**config.mk**
```make
export PLATFORM = asap7
export DESIGN_NAME = sym_index_gen
export DESIGN_NICKNAME = d
export VERILOG_FILES = /design/src/rtl/sym_index_gen.sv
export SDC_FILE = /design/constraint.sdc
export NUM_CORES = 1
export LEC_CHECK = 0
export BUFFER_PORTS_ARGS = -buffer_cell BUFx2_ASAP7_75t_R
export CORE_MARGIN = 2.5
export CORE_UTILIZATION = 32
export CORNER = BC
export DETAILED_ROUTE_END_ITERATION = 8
export PLACE_DENSITY = 0.61
export SLEW_MARGIN = 15
export SYNTH_ARGS = -nofsm -noshare
export SYNTH_HDL_FRONTEND = slang
export SYNTH_SLANG_ARGS = --single-unit
```
**constraint.sdc**
```tcl
# times in ps, capacitances in fF
create_clock -name ClkSymGen -period 220 [get_ports ClkSymGen]
set_input_delay 44 -clock ClkSymGen [delete_from_list [all_inputs] [get_ports ClkSymGen]]
set_output_delay 44 -clock ClkSymGen [all_outputs]
set_load 2 [all_outputs]
```
**src/rtl/sym_index_gen.sv**
```systemverilog
// Pseudo-random 4-bit symbol index generator: 16-bit Galois LFSR with request/valid handshake and round counter.
// Optional macro SYMIDX_NOREPEAT_EN forbids two consecutive equal indices.
module sym_index_gen #(
   parameter logic [15:0] DEFAULT_SEED  = 16'hACE1,
   parameter int unsigned STEPS_PER_IDX = 4,
   parameter int unsigned ROUND_LEN     = 10
) (
   input  logic        ClkSymGen,
   input  logic        Reset,
   input  logic        NextReq,
   input  logic        SeedLoad,
   input  logic [15:0] Seed,
   output logic [3:0]  randomNum,
   output logic        IdxValid,
   output logic        Busy,
   output logic [7:0]  IssuedCount,
   output logic        RoundDone
);

   localparam int unsigned LFSR_W = 16;
   localparam int unsigned IDX_W  = 4;
   localparam int unsigned CNT_W  = 8;
   localparam int unsigned STEP_W = 4;
   localparam logic [LFSR_W-1:0] TAPS      = 16'hB400;
   localparam logic [STEP_W-1:0] LAST_STEP = STEP_W'(STEPS_PER_IDX - 1);
   localparam logic [CNT_W-1:0]  ROUND_END = CNT_W'(ROUND_LEN);

   typedef enum logic [1:0] {IDLE, STEP, CHECK} state_t;

   state_t              state;
   logic [LFSR_W-1:0]   lfsr;
   logic [STEP_W-1:0]   step_cnt;
   logic [IDX_W-1:0]    emit_idx;
   logic [CNT_W-1:0]    issued_inc;
   logic                round_wrap;
`ifdef SYMIDX_NOREPEAT_EN
   logic [IDX_W-1:0]    last;
   logic [1:0]          retries;
   logic                retry_c;
`endif

   function automatic logic [LFSR_W-1:0] lfsr_step(input logic [LFSR_W-1:0] v);
      return v[0] ? ((v >> 1) ^ TAPS) : (v >> 1);
   endfunction

   // Index chosen in CHECK, plus retry decision when repeats are forbidden
   always_comb begin
      emit_idx = lfsr[IDX_W-1:0];
`ifdef SYMIDX_NOREPEAT_EN
      retry_c = 1'b0;
      if (lfsr[IDX_W-1:0] == last) begin
         if (retries < 2'd3) retry_c = 1'b1;
         else                emit_idx = last + 4'd1;
      end
`endif
   end

   assign issued_inc = IssuedCount + 8'd1;
   assign round_wrap = (issued_inc == ROUND_END);

   always_ff @(posedge ClkSymGen) begin
      if (Reset) begin
         state       <= IDLE;
         lfsr        <= DEFAULT_SEED;
         step_cnt    <= '0;
         randomNum   <= '0;
         IdxValid    <= 1'b0;
         Busy        <= 1'b0;
         IssuedCount <= '0;
         RoundDone   <= 1'b0;
`ifdef SYMIDX_NOREPEAT_EN
         last        <= '0;
         retries     <= '0;
`endif
      end else if (SeedLoad) begin
         // Zero seed would lock the LFSR, so the default is substituted
         lfsr        <= (Seed == 16'h0000) ? DEFAULT_SEED : Seed;
         state       <= IDLE;
         step_cnt    <= '0;
         IdxValid    <= 1'b0;
         Busy        <= 1'b0;
         IssuedCount <= '0;
         RoundDone   <= 1'b0;
      end else begin
         IdxValid  <= 1'b0;
         RoundDone <= 1'b0;
         case (state)
            IDLE: begin
               if (NextReq) begin
                  state    <= STEP;
                  step_cnt <= '0;
                  Busy     <= 1'b1;
`ifdef SYMIDX_NOREPEAT_EN
                  retries  <= '0;
`endif
               end
            end
            STEP: begin
               lfsr <= lfsr_step(lfsr);
               if (step_cnt == LAST_STEP) state    <= CHECK;
               else                       step_cnt <= step_cnt + 4'd1;
            end
            CHECK: begin
`ifdef SYMIDX_NOREPEAT_EN
               if (retry_c) begin
                  lfsr    <= lfsr_step(lfsr);
                  retries <= retries + 2'd1;
               end else begin
                  last <= emit_idx;
`endif
                  randomNum <= emit_idx;
                  IdxValid  <= 1'b1;
                  Busy      <= 1'b0;
                  state     <= IDLE;
                  if (round_wrap) begin
                     IssuedCount <= '0;
                     RoundDone   <= 1'b1;
                  end else begin
                     IssuedCount <= issued_inc;
                  end
`ifdef SYMIDX_NOREPEAT_EN
               end
`endif
            end
            default: begin
               state <= IDLE;
               Busy  <= 1'b0;
            end
         endcase
      end
   end

endmodule
```
==> results.sh, run 1 <==
export IMPL_fp_row_count=34
export IMPL_synth_top_cells_by_area="DFFHQNx1, AOI211x1, AND3x1"
export IMPL_holdPathStages=2
export IMPL_internal_power_w=0.000363
export IMPL_cts_setup_buffers=0
export IMPL_syn_area_per_cell_um2=0.134
export IMPL_drive_gt1_share_pct=37.8
export IMPL_antenna_left=0
export IMPL_final_cells=314
export IMPL_core_area_um2=85.8
export IMPL_grt_pass1_wl_um=930
export IMPL_cts_root_buffer="BUFx2"
export IMPL_gr_total_overflow=0
export IMPL_final_common_cell="BUFx2"
export IMPL_dr_pass1_iters=3
export IMPL_yosysTopAreaCell="DFFHQNx1"
export IMPL_p_sw_share_pct=26.5
export IMPL_slowest_delay_ps=66
export IMPL_ioPinCount=35
export IMPL_clock_sinks=37
export IMPL_grt_pass1_vias=1902
export IMPL_dp_hpwl_um=453
export IMPL_reg2reg_depth=4
export IMPL_maxCapViolations=0
export IMPL_min_period_over_period_pct=85.4
export IMPL_ys_seq_area_share_pct=37.9
export IMPL_wl_m3_um=261
export IMPL_syn_num_nets=233
export IMPL_worstSetupStartpointType="register"
export IMPL_p_leak_nw=18.9
export IMPL_ys_types=31
export IMPL_slew_violations=0
export IMPL_hold_path_class="in -> reg"
export IMPL_power_density_nw_per_um2=14900
export IMPL_grt_start_max_net_pins=21
export IMPL_viasPerCell=6.33
export IMPL_tns_ps=0
export IMPL_skew_ps=4.29
export IMPL_clkPwrFrac_pct=32.1
export IMPL_cp_slowest_cell="DFFHQNx1"
export IMPL_fmax_ghz=5.32
export IMPL_numCtsBuffers=5
export IMPL_clk_latency_ps=40
export IMPL_cts_tree="done"
export IMPL_htreeDepth=2
export IMPL_n_antenna_cell=0
export IMPL_die_y_um=14.4
export IMPL_crit_fanout=13
export IMPL_final_cell_mix="BUFx2, DFFHQNx1, INVx1, AND3x1, AO21x1"
export IMPL_drc=0
export IMPL_syn_cell_area_um2=28.5
export IMPL_fin_crit_ps=188
export IMPL_cts_resized=0
export IMPL_cts_buffer_depth=2
export IMPL_clk_pin_slew_ps=25
export IMPL_nNetsFinal=265
export IMPL_gp_congestion=0.521
export IMPL_place_inst=306
export IMPL_die_width_um=14.4
export IMPL_end_kind="register"
export IMPL_wl_um=582
export IMPL_yosysTopAreaCellShare_pct=37.9
export IMPL_m2Wirelength_um=236
export IMPL_floorplan_initialDensity_pct=33.2
export IMPL_ctsHoldBuffers=0
export IMPL_drt_wirelength_per_cell_um=1.85
export IMPL_synth_async_sr_flop_share_pct=0
export IMPL_vias=1987
export IMPL_fp_dieArea_um2=208
export IMPL_grt_util_all_layers_pct=3.41
export IMPL_critPathRequiredTime_ps=260
export IMPL_tightest_slew_ps=95.8
export IMPL_fillerInstances=457
export IMPL_finalSetupViolations=0
export IMPL_status="finished clean"
export IMPL_pwr_share_comb_pct=13.4
export IMPL_critPathKind="reg -> reg"
export IMPL_synth_cells=213
export IMPL_peakVddDrop_mv=2.79
export IMPL_rsz0062_at_grt="false"
export IMPL_netSwitchingPower_w=0.000131
export IMPL_slew_headroom_pct=70.0
export IMPL_ys_ff_latch=37
export IMPL_dr_first_iter_drc_count=61
export IMPL_areaGrowthSynthToFinish_pct=16.1
export IMPL_synth_ff_type="DFFHQNx1"
export IMPL_wl_m4_um=51
export IMPL_arrival_ps=228
export IMPL_hold_viol_final=0
export IMPL_synth_warnings=1
export IMPL_seq_power_share_pct=54.5
export IMPL_port_buffers=34
export IMPL_path_cells="INVx1 -> AND3x1 -> NAND2x1 -> OA211x2"
per-layer routing:
metal / global-route usage, % / vias up / share of wire, %
M1: - / 815 / -
M2: 7.38 / 1054 / 41
M3: 6.09 / 95 / 45
M4: 1.57 / 23 / 8.8
M5: 1.75 / 0 / 5.7
M6: 0 / 0 / 0
M7: 0 / - / 0
Yosys cell counts, types with 3 or more instances:
cell,instances
DFFHQNx1,37
INVx1,26
AND3x1,19
AO21x1,14
BUFx2,12
AND2x2,10
AOI211x1,10
NAND2x1,10
OA211x2,9
OA21x2,8
NOR2x1,7
OR4x1,7
AO211x2,6
OAI21x1,6
AO221x1,4
OR2x2,3
OR3x1,3
OR4x2,3
OR5x1,3
XOR2x2,3
metrics by stage:
stage	util (%)	hold WS (ps)	power [W]	instance area [um^2]	setup slack, ps
2_1_floorplan	-	40.1	0.000331	28.5	54.7
3_3_place_gp	37.7	42.0	0.000345	32.3	27.9
3_5_place_dp	37.7	42.5	0.000345	32.3	26.6
4_1_cts	38.6	23.8	0.000497	33.1	32.3
5_1_grt	38.6	22.9	0.000506	33.1	23.4
6_report	38.6	24.8	0.000493	33.1	32.0
worst paths after layout:
path               start      endpoint  slack (ps)
max             state[1]  randomNum[2]          32
min             Seed[12]      lfsr[12]          25
max reg2reg     state[1]  randomNum[2]          32
min reg2reg  step_cnt[2]   step_cnt[2]          43
power groups by stage:
stage                     clock network [W]   logic, W  registers [W]
after floorplan                           0  0.0000534       0.000278
after global placement                    0  0.0000660       0.000279
after detailed placement                  0  0.0000663       0.000279
after CTS                          0.000161  0.0000665       0.000269
after global routing               0.000168  0.0000693       0.000269
final                              0.000158  0.0000660       0.000269
sequential cells by signal, summed over array words and instances, names as in the netlist:
register and cells:
lfsr 16, randomNum 4, step_cnt 4, RoundDone 1, IdxValid 1, Busy 1
IssuedCount 8, state 2
critical path: cells and delay by family (launching register included):
kind	cells	cell delay [ps]
AOI/OAI and AO/OA	1	26
buffers and inverters	1	43
DFF	1	66
and+or+nand+nor	2	51
area by class of cell:
class	count	area, um^2	area share [%]
clock buffer	6	0.598	1.81
clock inverter	2	0.146	0.441
sequential	37	10.8	32.6
inverter	26	1.14	3.44
multi-input combinational	137	15.6	47.1
timing repair buffer	38	2.83	8.55
tap	68	1.98	6.00
logic make-up (layout without fill, tap and decap cells):
| group | Yosys count | count (layout) | share of synthesized area [%] |
|---|---|---|---|
| xor gates and xnor gates | 6 | 6 | 3.48 |
| and+or+nand+nor | 72 | 72 | 24.0 |
| AOI/OAI and AO/OA | 59 | 59 | 27.2 |
| DFF | 37 | 37 | 37.9 |
| buffers and inverters | 39 | 72 | 7.37 |
Note: power is estimated with default switching activity, not from simulation.
==> run 2: changes to the inputs <==
- CORE_MARGIN: 2.5 -> 1
- CORE_UTILIZATION: 32 -> 55
- GPL_ROUTABILITY_DRIVEN: unset -> 0
- PLACE_DENSITY: 0.61 -> 0.88
==> run 2 against run 1 <==
  * Power shrank 4.6%
  * Die area decreased by 59%
  * First-iteration DRC count shrank 1.6%
  * Cell count fell by 4.8%
  * Clock power fell by 14%
  * Clock-buffer cell count increased by 1
  * Non-clock buffer count grew 1
  * Routed wire length is 16% lower
  * Sequential cell count unchanged
  * Highest routed layer unchanged
  * Worst hold slack got worse by 0.47 ps
==> results.sh, run 2 (synthesis results as in run 1) <==
export IMPL_hold_path_class="in -> reg"
export IMPL_fmax_ghz=5.24
export IMPL_cp_slowest_cell="NAND2x1"
export IMPL_clkPwrFrac_pct=28.8
export IMPL_dpl_worst_slack_ps=29.9
export IMPL_internal_power_w=0.000346
export IMPL_wl_m3_um=242
export IMPL_status="finished clean"
export IMPL_skew_ps=3.84
export IMPL_final_cell_mix="BUFx2, DFFHQNx1, INVx1, AND3x1, AO21x1"
export IMPL_wl_m4_um=40
export IMPL_dr_pass1_iters=3
export IMPL_grt_pass1_vias=1880
export IMPL_largest_register="lfsr"
export IMPL_rsz0062_at_grt="false"
export IMPL_critPathKind="reg -> reg"
export IMPL_clk_latency_ps=39
export IMPL_drive_gt1_share_pct=38.1
export IMPL_core_area_um2=50.0
export IMPL_worstSetupStartpointType="register"
export IMPL_arrival_ps=223
export IMPL_place_inst=291
export IMPL_vias=2019
export IMPL_clock_sinks=37
export IMPL_final_cells=299
export IMPL_cts_setup_buffers=0
export IMPL_numCtsBuffers=5
export IMPL_grt_util_all_layers_pct=7.35
export IMPL_grt_start_max_net_pins=28
export IMPL_dr_first_iter_drc_count=60
export IMPL_fp_row_count=26
export IMPL_cts_resized=0
export IMPL_finalSetupViolations=0
export IMPL_m2Wirelength_um=186
export IMPL_power_density_nw_per_um2=14400
export IMPL_drt_wirelength_per_cell_um=1.63
export IMPL_min_period_over_period_pct=86.7
export IMPL_peakVddDrop_mv=2.88
export IMPL_die_y_um=9.20
export IMPL_fp_dieArea_um2=84.5
export IMPL_clk_pin_slew_ps=25
export IMPL_fin_crit_ps=191
export IMPL_gr_total_overflow=0
export IMPL_final_area_um2=32.6
export IMPL_viasPerCell=6.75
export IMPL_ioPinCount=35
export IMPL_pwr_share_comb_pct=14.1
export IMPL_critPathTopFamily="simple AND/OR/NAND/NOR gates"
export IMPL_fin_ws_ps=29.2
export IMPL_slowest_delay_ps=58
export IMPL_wl_um=487
export IMPL_maxCapViolations=0
export IMPL_tightest_slew_ps=93.8
export IMPL_p_sw_share_pct=26.5
export IMPL_slew_headroom_pct=70.7
export IMPL_netSwitchingPower_w=0.000125
export IMPL_path_cells="INVx1 -> NAND2x1 -> OA211x2 -> AO211x2"
export IMPL_htreeDepth=2
export IMPL_cts_root_buffer="BUFx2"
export IMPL_port_buffers=34
export IMPL_crit_fanout=13
export IMPL_die_width_um=9.20
export IMPL_end_kind="register"
export IMPL_dpl_cell_area_um2=31.9
export IMPL_p_leak_nw=18.9
export IMPL_fillerInstances=252
export IMPL_slew_violations=0
export IMPL_tns_ps=0
export IMPL_largest_register_ffs=16
export IMPL_antenna_left=0
export IMPL_ctsHoldBuffers=0
export IMPL_nNetsFinal=266
export IMPL_n_antenna_cell=0
export IMPL_top_regs="lfsr x16, IssuedCount x8"
export IMPL_dp_hpwl_um=373
export IMPL_floorplan_initialDensity_pct=56.9
export IMPL_cts_buffer_depth=2
export IMPL_final_common_cell="BUFx2"
export IMPL_hold_viol_final=0
export IMPL_crit_buf_inv=1
export IMPL_grt_pass1_wl_um=816
export IMPL_areaGrowthSynthToFinish_pct=14.4
export IMPL_seq_power_share_pct=57.1
export IMPL_cts_tree="done"
export IMPL_drc=0
export IMPL_critPathRequiredTime_ps=252
-- run 2: cell count changes in the layout (fill, tap and decap cells not counted) --
cell | before | now
BUFx3 | 4 | 5
BUFx12 | 1 | 0
BUFx4f | 0 | 1
INVx3 | 2 | 1
BUFx2 | 39 | 40
-- run 2: layout make-up --
cell class / instances / area [um^2] / share of cell area (%)
clock inverters: 1 / 0.0729 / 0.224
clock buffers: 7 / 0.554 / 1.70
multi-input cells: 137 / 15.6 / 47.9
repair buffers: 39 / 2.92 / 8.95
flip-flops and latches: 37 / 10.8 / 33.1
inverters: 26 / 1.14 / 3.49
well taps: 52 / 1.52 / 4.66
-- run 2: per-layer routing --
metal | up-vias | share of wire [%] | global-route usage, %
M7 | - | 0 | 0
M2 | 1069 | 38 | 16.3
M5 | 0 | 3.7 | 2.43
M6 | 0 | 0 | 0
M4 | 26 | 8.2 | 2.38
M3 | 110 | 50 | 14.6
M1 | 814 | - | -
-- run 2: power by group through the flow --
stage          sequential [W]  clock [W]  combinational [W]
5_1_grt              0.000269   0.000144          0.0000690
6_report             0.000269   0.000136          0.0000662
3_3_place_gp         0.000278          0          0.0000652
2_1_floorplan        0.000278          0          0.0000534
4_1_cts              0.000269   0.000137          0.0000662
3_5_place_dp         0.000279          0          0.0000660
-- run 2: stage by stage --
step / total power [W] / hold WS [ps] / utilization [%]
after floorplan: 0.000331 / 40.1 / -
after global placement: 0.000344 / 42.0 / 63.8
after detailed placement: 0.000344 / 42.5 / 63.8
after CTS: 0.000472 / 23.8 / 65.1
after global routing: 0.000483 / 22.4 / 65.1
final: 0.000470 / 24.4 / 65.1
-- run 2: final timing paths --
kind | startpoint | endpoint | slack [ps] | cells past startpoint
worst max-delay path | state[0] | lfsr[15] | 29 | 4
worst min register to register | step_cnt[2] | step_cnt[2] | 43 | 1
worst min-delay path | Seed[12] | lfsr[12] | 24 | 2
worst max register to register | state[0] | lfsr[15] | 29 | 4
==> run 3: changes to the inputs <==
- CTS_CLUSTER_DIAMETER: unset -> 25
- clock period: 220 -> 230 ps (I/O delays scaled with it)
==> run 3 against run 2 <==
  * Non-clock buffer count is 1 lower
  * Worst hold slack improved by 3.8 ps
  * Register-to-register slack improved by 9 ps
  * First-iteration DRC count shrank 35%
  * Largest power group unchanged
  * Clock power shrank 9.6%
  * Clock skew shrank 0.94 ps
  * Highest routed layer unchanged
  * Critical endpoint is now randomNum[3]
  * Maximum frequency fell by 0.33%
  * Clock-buffer cell count grew 1
==> results.sh, run 3 (synthesis results as in run 1) <==
export IMPL_cp_slowest_cell="DFFHQNx1"
export IMPL_rsz0062_at_grt="false"
export IMPL_die_width_um=9.20
export IMPL_numCtsBuffers=5
export IMPL_skew_ps=2.91
export IMPL_cts_buffer_depth=2
export IMPL_min_period_over_period_pct=83.2
export IMPL_path_cells="INVx1 -> AND3x1 -> NAND2x1 -> OA211x2"
export IMPL_slew_headroom_pct=71.1
export IMPL_status="finished clean"
export IMPL_wl_um=485
export IMPL_top_regs="lfsr x16, IssuedCount x8"
export IMPL_nNetsFinal=265
export IMPL_antenna_left=0
export IMPL_hold_viol_final=0
export IMPL_grt_pass1_wl_um=783
export IMPL_dp_hpwl_um=372
export IMPL_multi_input_area_um2=15.6
export IMPL_ioPinCount=35
export IMPL_port_buffers=34
export IMPL_netSwitchingPower_w=0.000114
export IMPL_tns_ps=0
export IMPL_finalSetupViolations=0
export IMPL_cts_tree="done"
export IMPL_drc=0
export IMPL_tightest_slew_ps=92.5
export IMPL_seq_power_share_pct=57.9
export IMPL_ctsHoldBuffers=0
export IMPL_cts_root_buffer="BUFx2"
export IMPL_peakVddDrop_mv=2.59
export IMPL_floorplan_initialDensity_pct=56.9
export IMPL_slew_violations=0
export IMPL_regToRegEndpoint="randomNum[3]"
export IMPL_dpl_worst_slack_ps=34.0
export IMPL_p_sw_share_pct=25.8
export IMPL_gr_total_overflow=0
export IMPL_slowest_delay_ps=67
export IMPL_htreeDepth=2
export IMPL_cts_resized=0
export IMPL_die_y_um=9.20
export IMPL_vias=1992
export IMPL_clock_sinks=37
export IMPL_critPathRequiredTime_ps=268
export IMPL_fp_row_count=26
export IMPL_dr_pass1_iters=3
export IMPL_end_kind="register"
export IMPL_final_cells=298
export IMPL_viasPerCell=6.68
export IMPL_hp_start="Seed[12]"
export IMPL_p_leak_nw=18.7
export IMPL_holdPathEnd="lfsr[12]"
export IMPL_clk_latency_ps=38
export IMPL_critPathTopFamily="flip-flops"
export IMPL_fillerInstances=260
export IMPL_power_density_nw_per_um2=13700
export IMPL_cts_setup_buffers=0
export IMPL_final_cell_mix="BUFx2, DFFHQNx1, INVx1, AND3x1, AO21x1"
export IMPL_fin_crit_ps=191
export IMPL_drt_wirelength_per_cell_um=1.63
export IMPL_critPathKind="reg -> reg"
export IMPL_reg2reg_depth=4
export IMPL_areaGrowthSynthToFinish_pct=13.9
export IMPL_place_inst=290
export IMPL_hold_path_class="in -> reg"
export IMPL_fin_ws_ps=38.6
export IMPL_final_common_cell="BUFx2"
export IMPL_fmax_ghz=5.22
export IMPL_worstSetupStartpointType="register"
export IMPL_largest_register_ffs=16
export IMPL_hold_slack_ps=28.2
export IMPL_rrSetupSlack_ps=39
export IMPL_crit_fanout=14
export IMPL_arrival_ps=229
export IMPL_grt_pass1_vias=1773
export IMPL_r2r_start="state[1]"
export IMPL_fp_dieArea_um2=84.5
export IMPL_crit_buf_inv=1
export IMPL_seqCellArea_um2=10.8
export IMPL_pwr_share_comb_pct=14.2
export IMPL_critical_path_depth=4
export IMPL_dr_first_iter_drc_count=39
export IMPL_clk_pin_slew_ps=23
export IMPL_largest_register="lfsr"
export IMPL_grt_util_all_layers_pct=7.14
export IMPL_maxCapViolations=0
export IMPL_holdPathStages=2
export IMPL_n_antenna_cell=0
export IMPL_core_area_um2=50.0
export IMPL_drive_gt1_share_pct=37.8
export IMPL_grt_start_max_net_pins=28
export IMPL_internal_power_w=0.000329
export IMPL_clkPwrFrac_pct=27.8
-- run 3: changes by cell type in the layout (fill, tap and decap cells not counted), sizes merged --
cell | before | now
INV | 27 | 26
-- run 3: worst reg2reg max path, stage delays in order, from the launching register on --
cell,delay (ps)
DFFHQNx1,67
INVx1,44
AND3x1,44
NAND2x1,10
OA211x2,27
-- run 3: area by class of cell --
type	count	area share, %
Clock buffer	8	1.80
Sequential cell	37	33.3
Multi-Input combinational cell	137	48.0
Inverter	26	3.51
Timing Repair Buffer	38	8.72
Tap cell	52	4.67
-- run 3: worst max-delay path by stage --
stage | start | to | slack (ps)
after floorplan | IssuedCount[3] | IssuedCount[1] | 65
after global placement | state[1] | randomNum[3] | 38
after detailed placement | state[1] | randomNum[3] | 34
after CTS | state[1] | randomNum[3] | 39
after global routing | state[1] | randomNum[3] | 32
final | state[1] | randomNum[3] | 39
-- run 3: per-stage QoR --
stage                     power, W  utilization (%)  instance area (um^2)
after floorplan           0.000317                -                  28.5
after CTS                 0.000445             64.8                  32.4
after global placement    0.000329             63.7                  31.9
final                     0.000443             64.8                  32.4
after global routing      0.000453             64.8                  32.4
after detailed placement  0.000329             63.7                  31.9
-- run 3: per-layer routing --
layer | up-vias | wire [um] | GRT usage (%)
M4 | 26 | 39 | 2.28
M6 | 0 | 0 | 0
M5 | 0 | 22 | 2.93
M2 | 1042 | 192 | 16.2
M7 | - | 0 | 0
M1 | 814 | - | -
M3 | 110 | 230 | 13.5
-- run 3: power groups by stage --
stage	registers, W	clock network, W	logic, W
after floorplan	0.000266	0	0.0000511
after global placement	0.000266	0	0.0000625
after detailed placement	0.000266	0	0.0000628
after CTS	0.000257	0.000125	0.0000631
after global routing	0.000257	0.000130	0.0000657
final	0.000257	0.000123	0.0000631
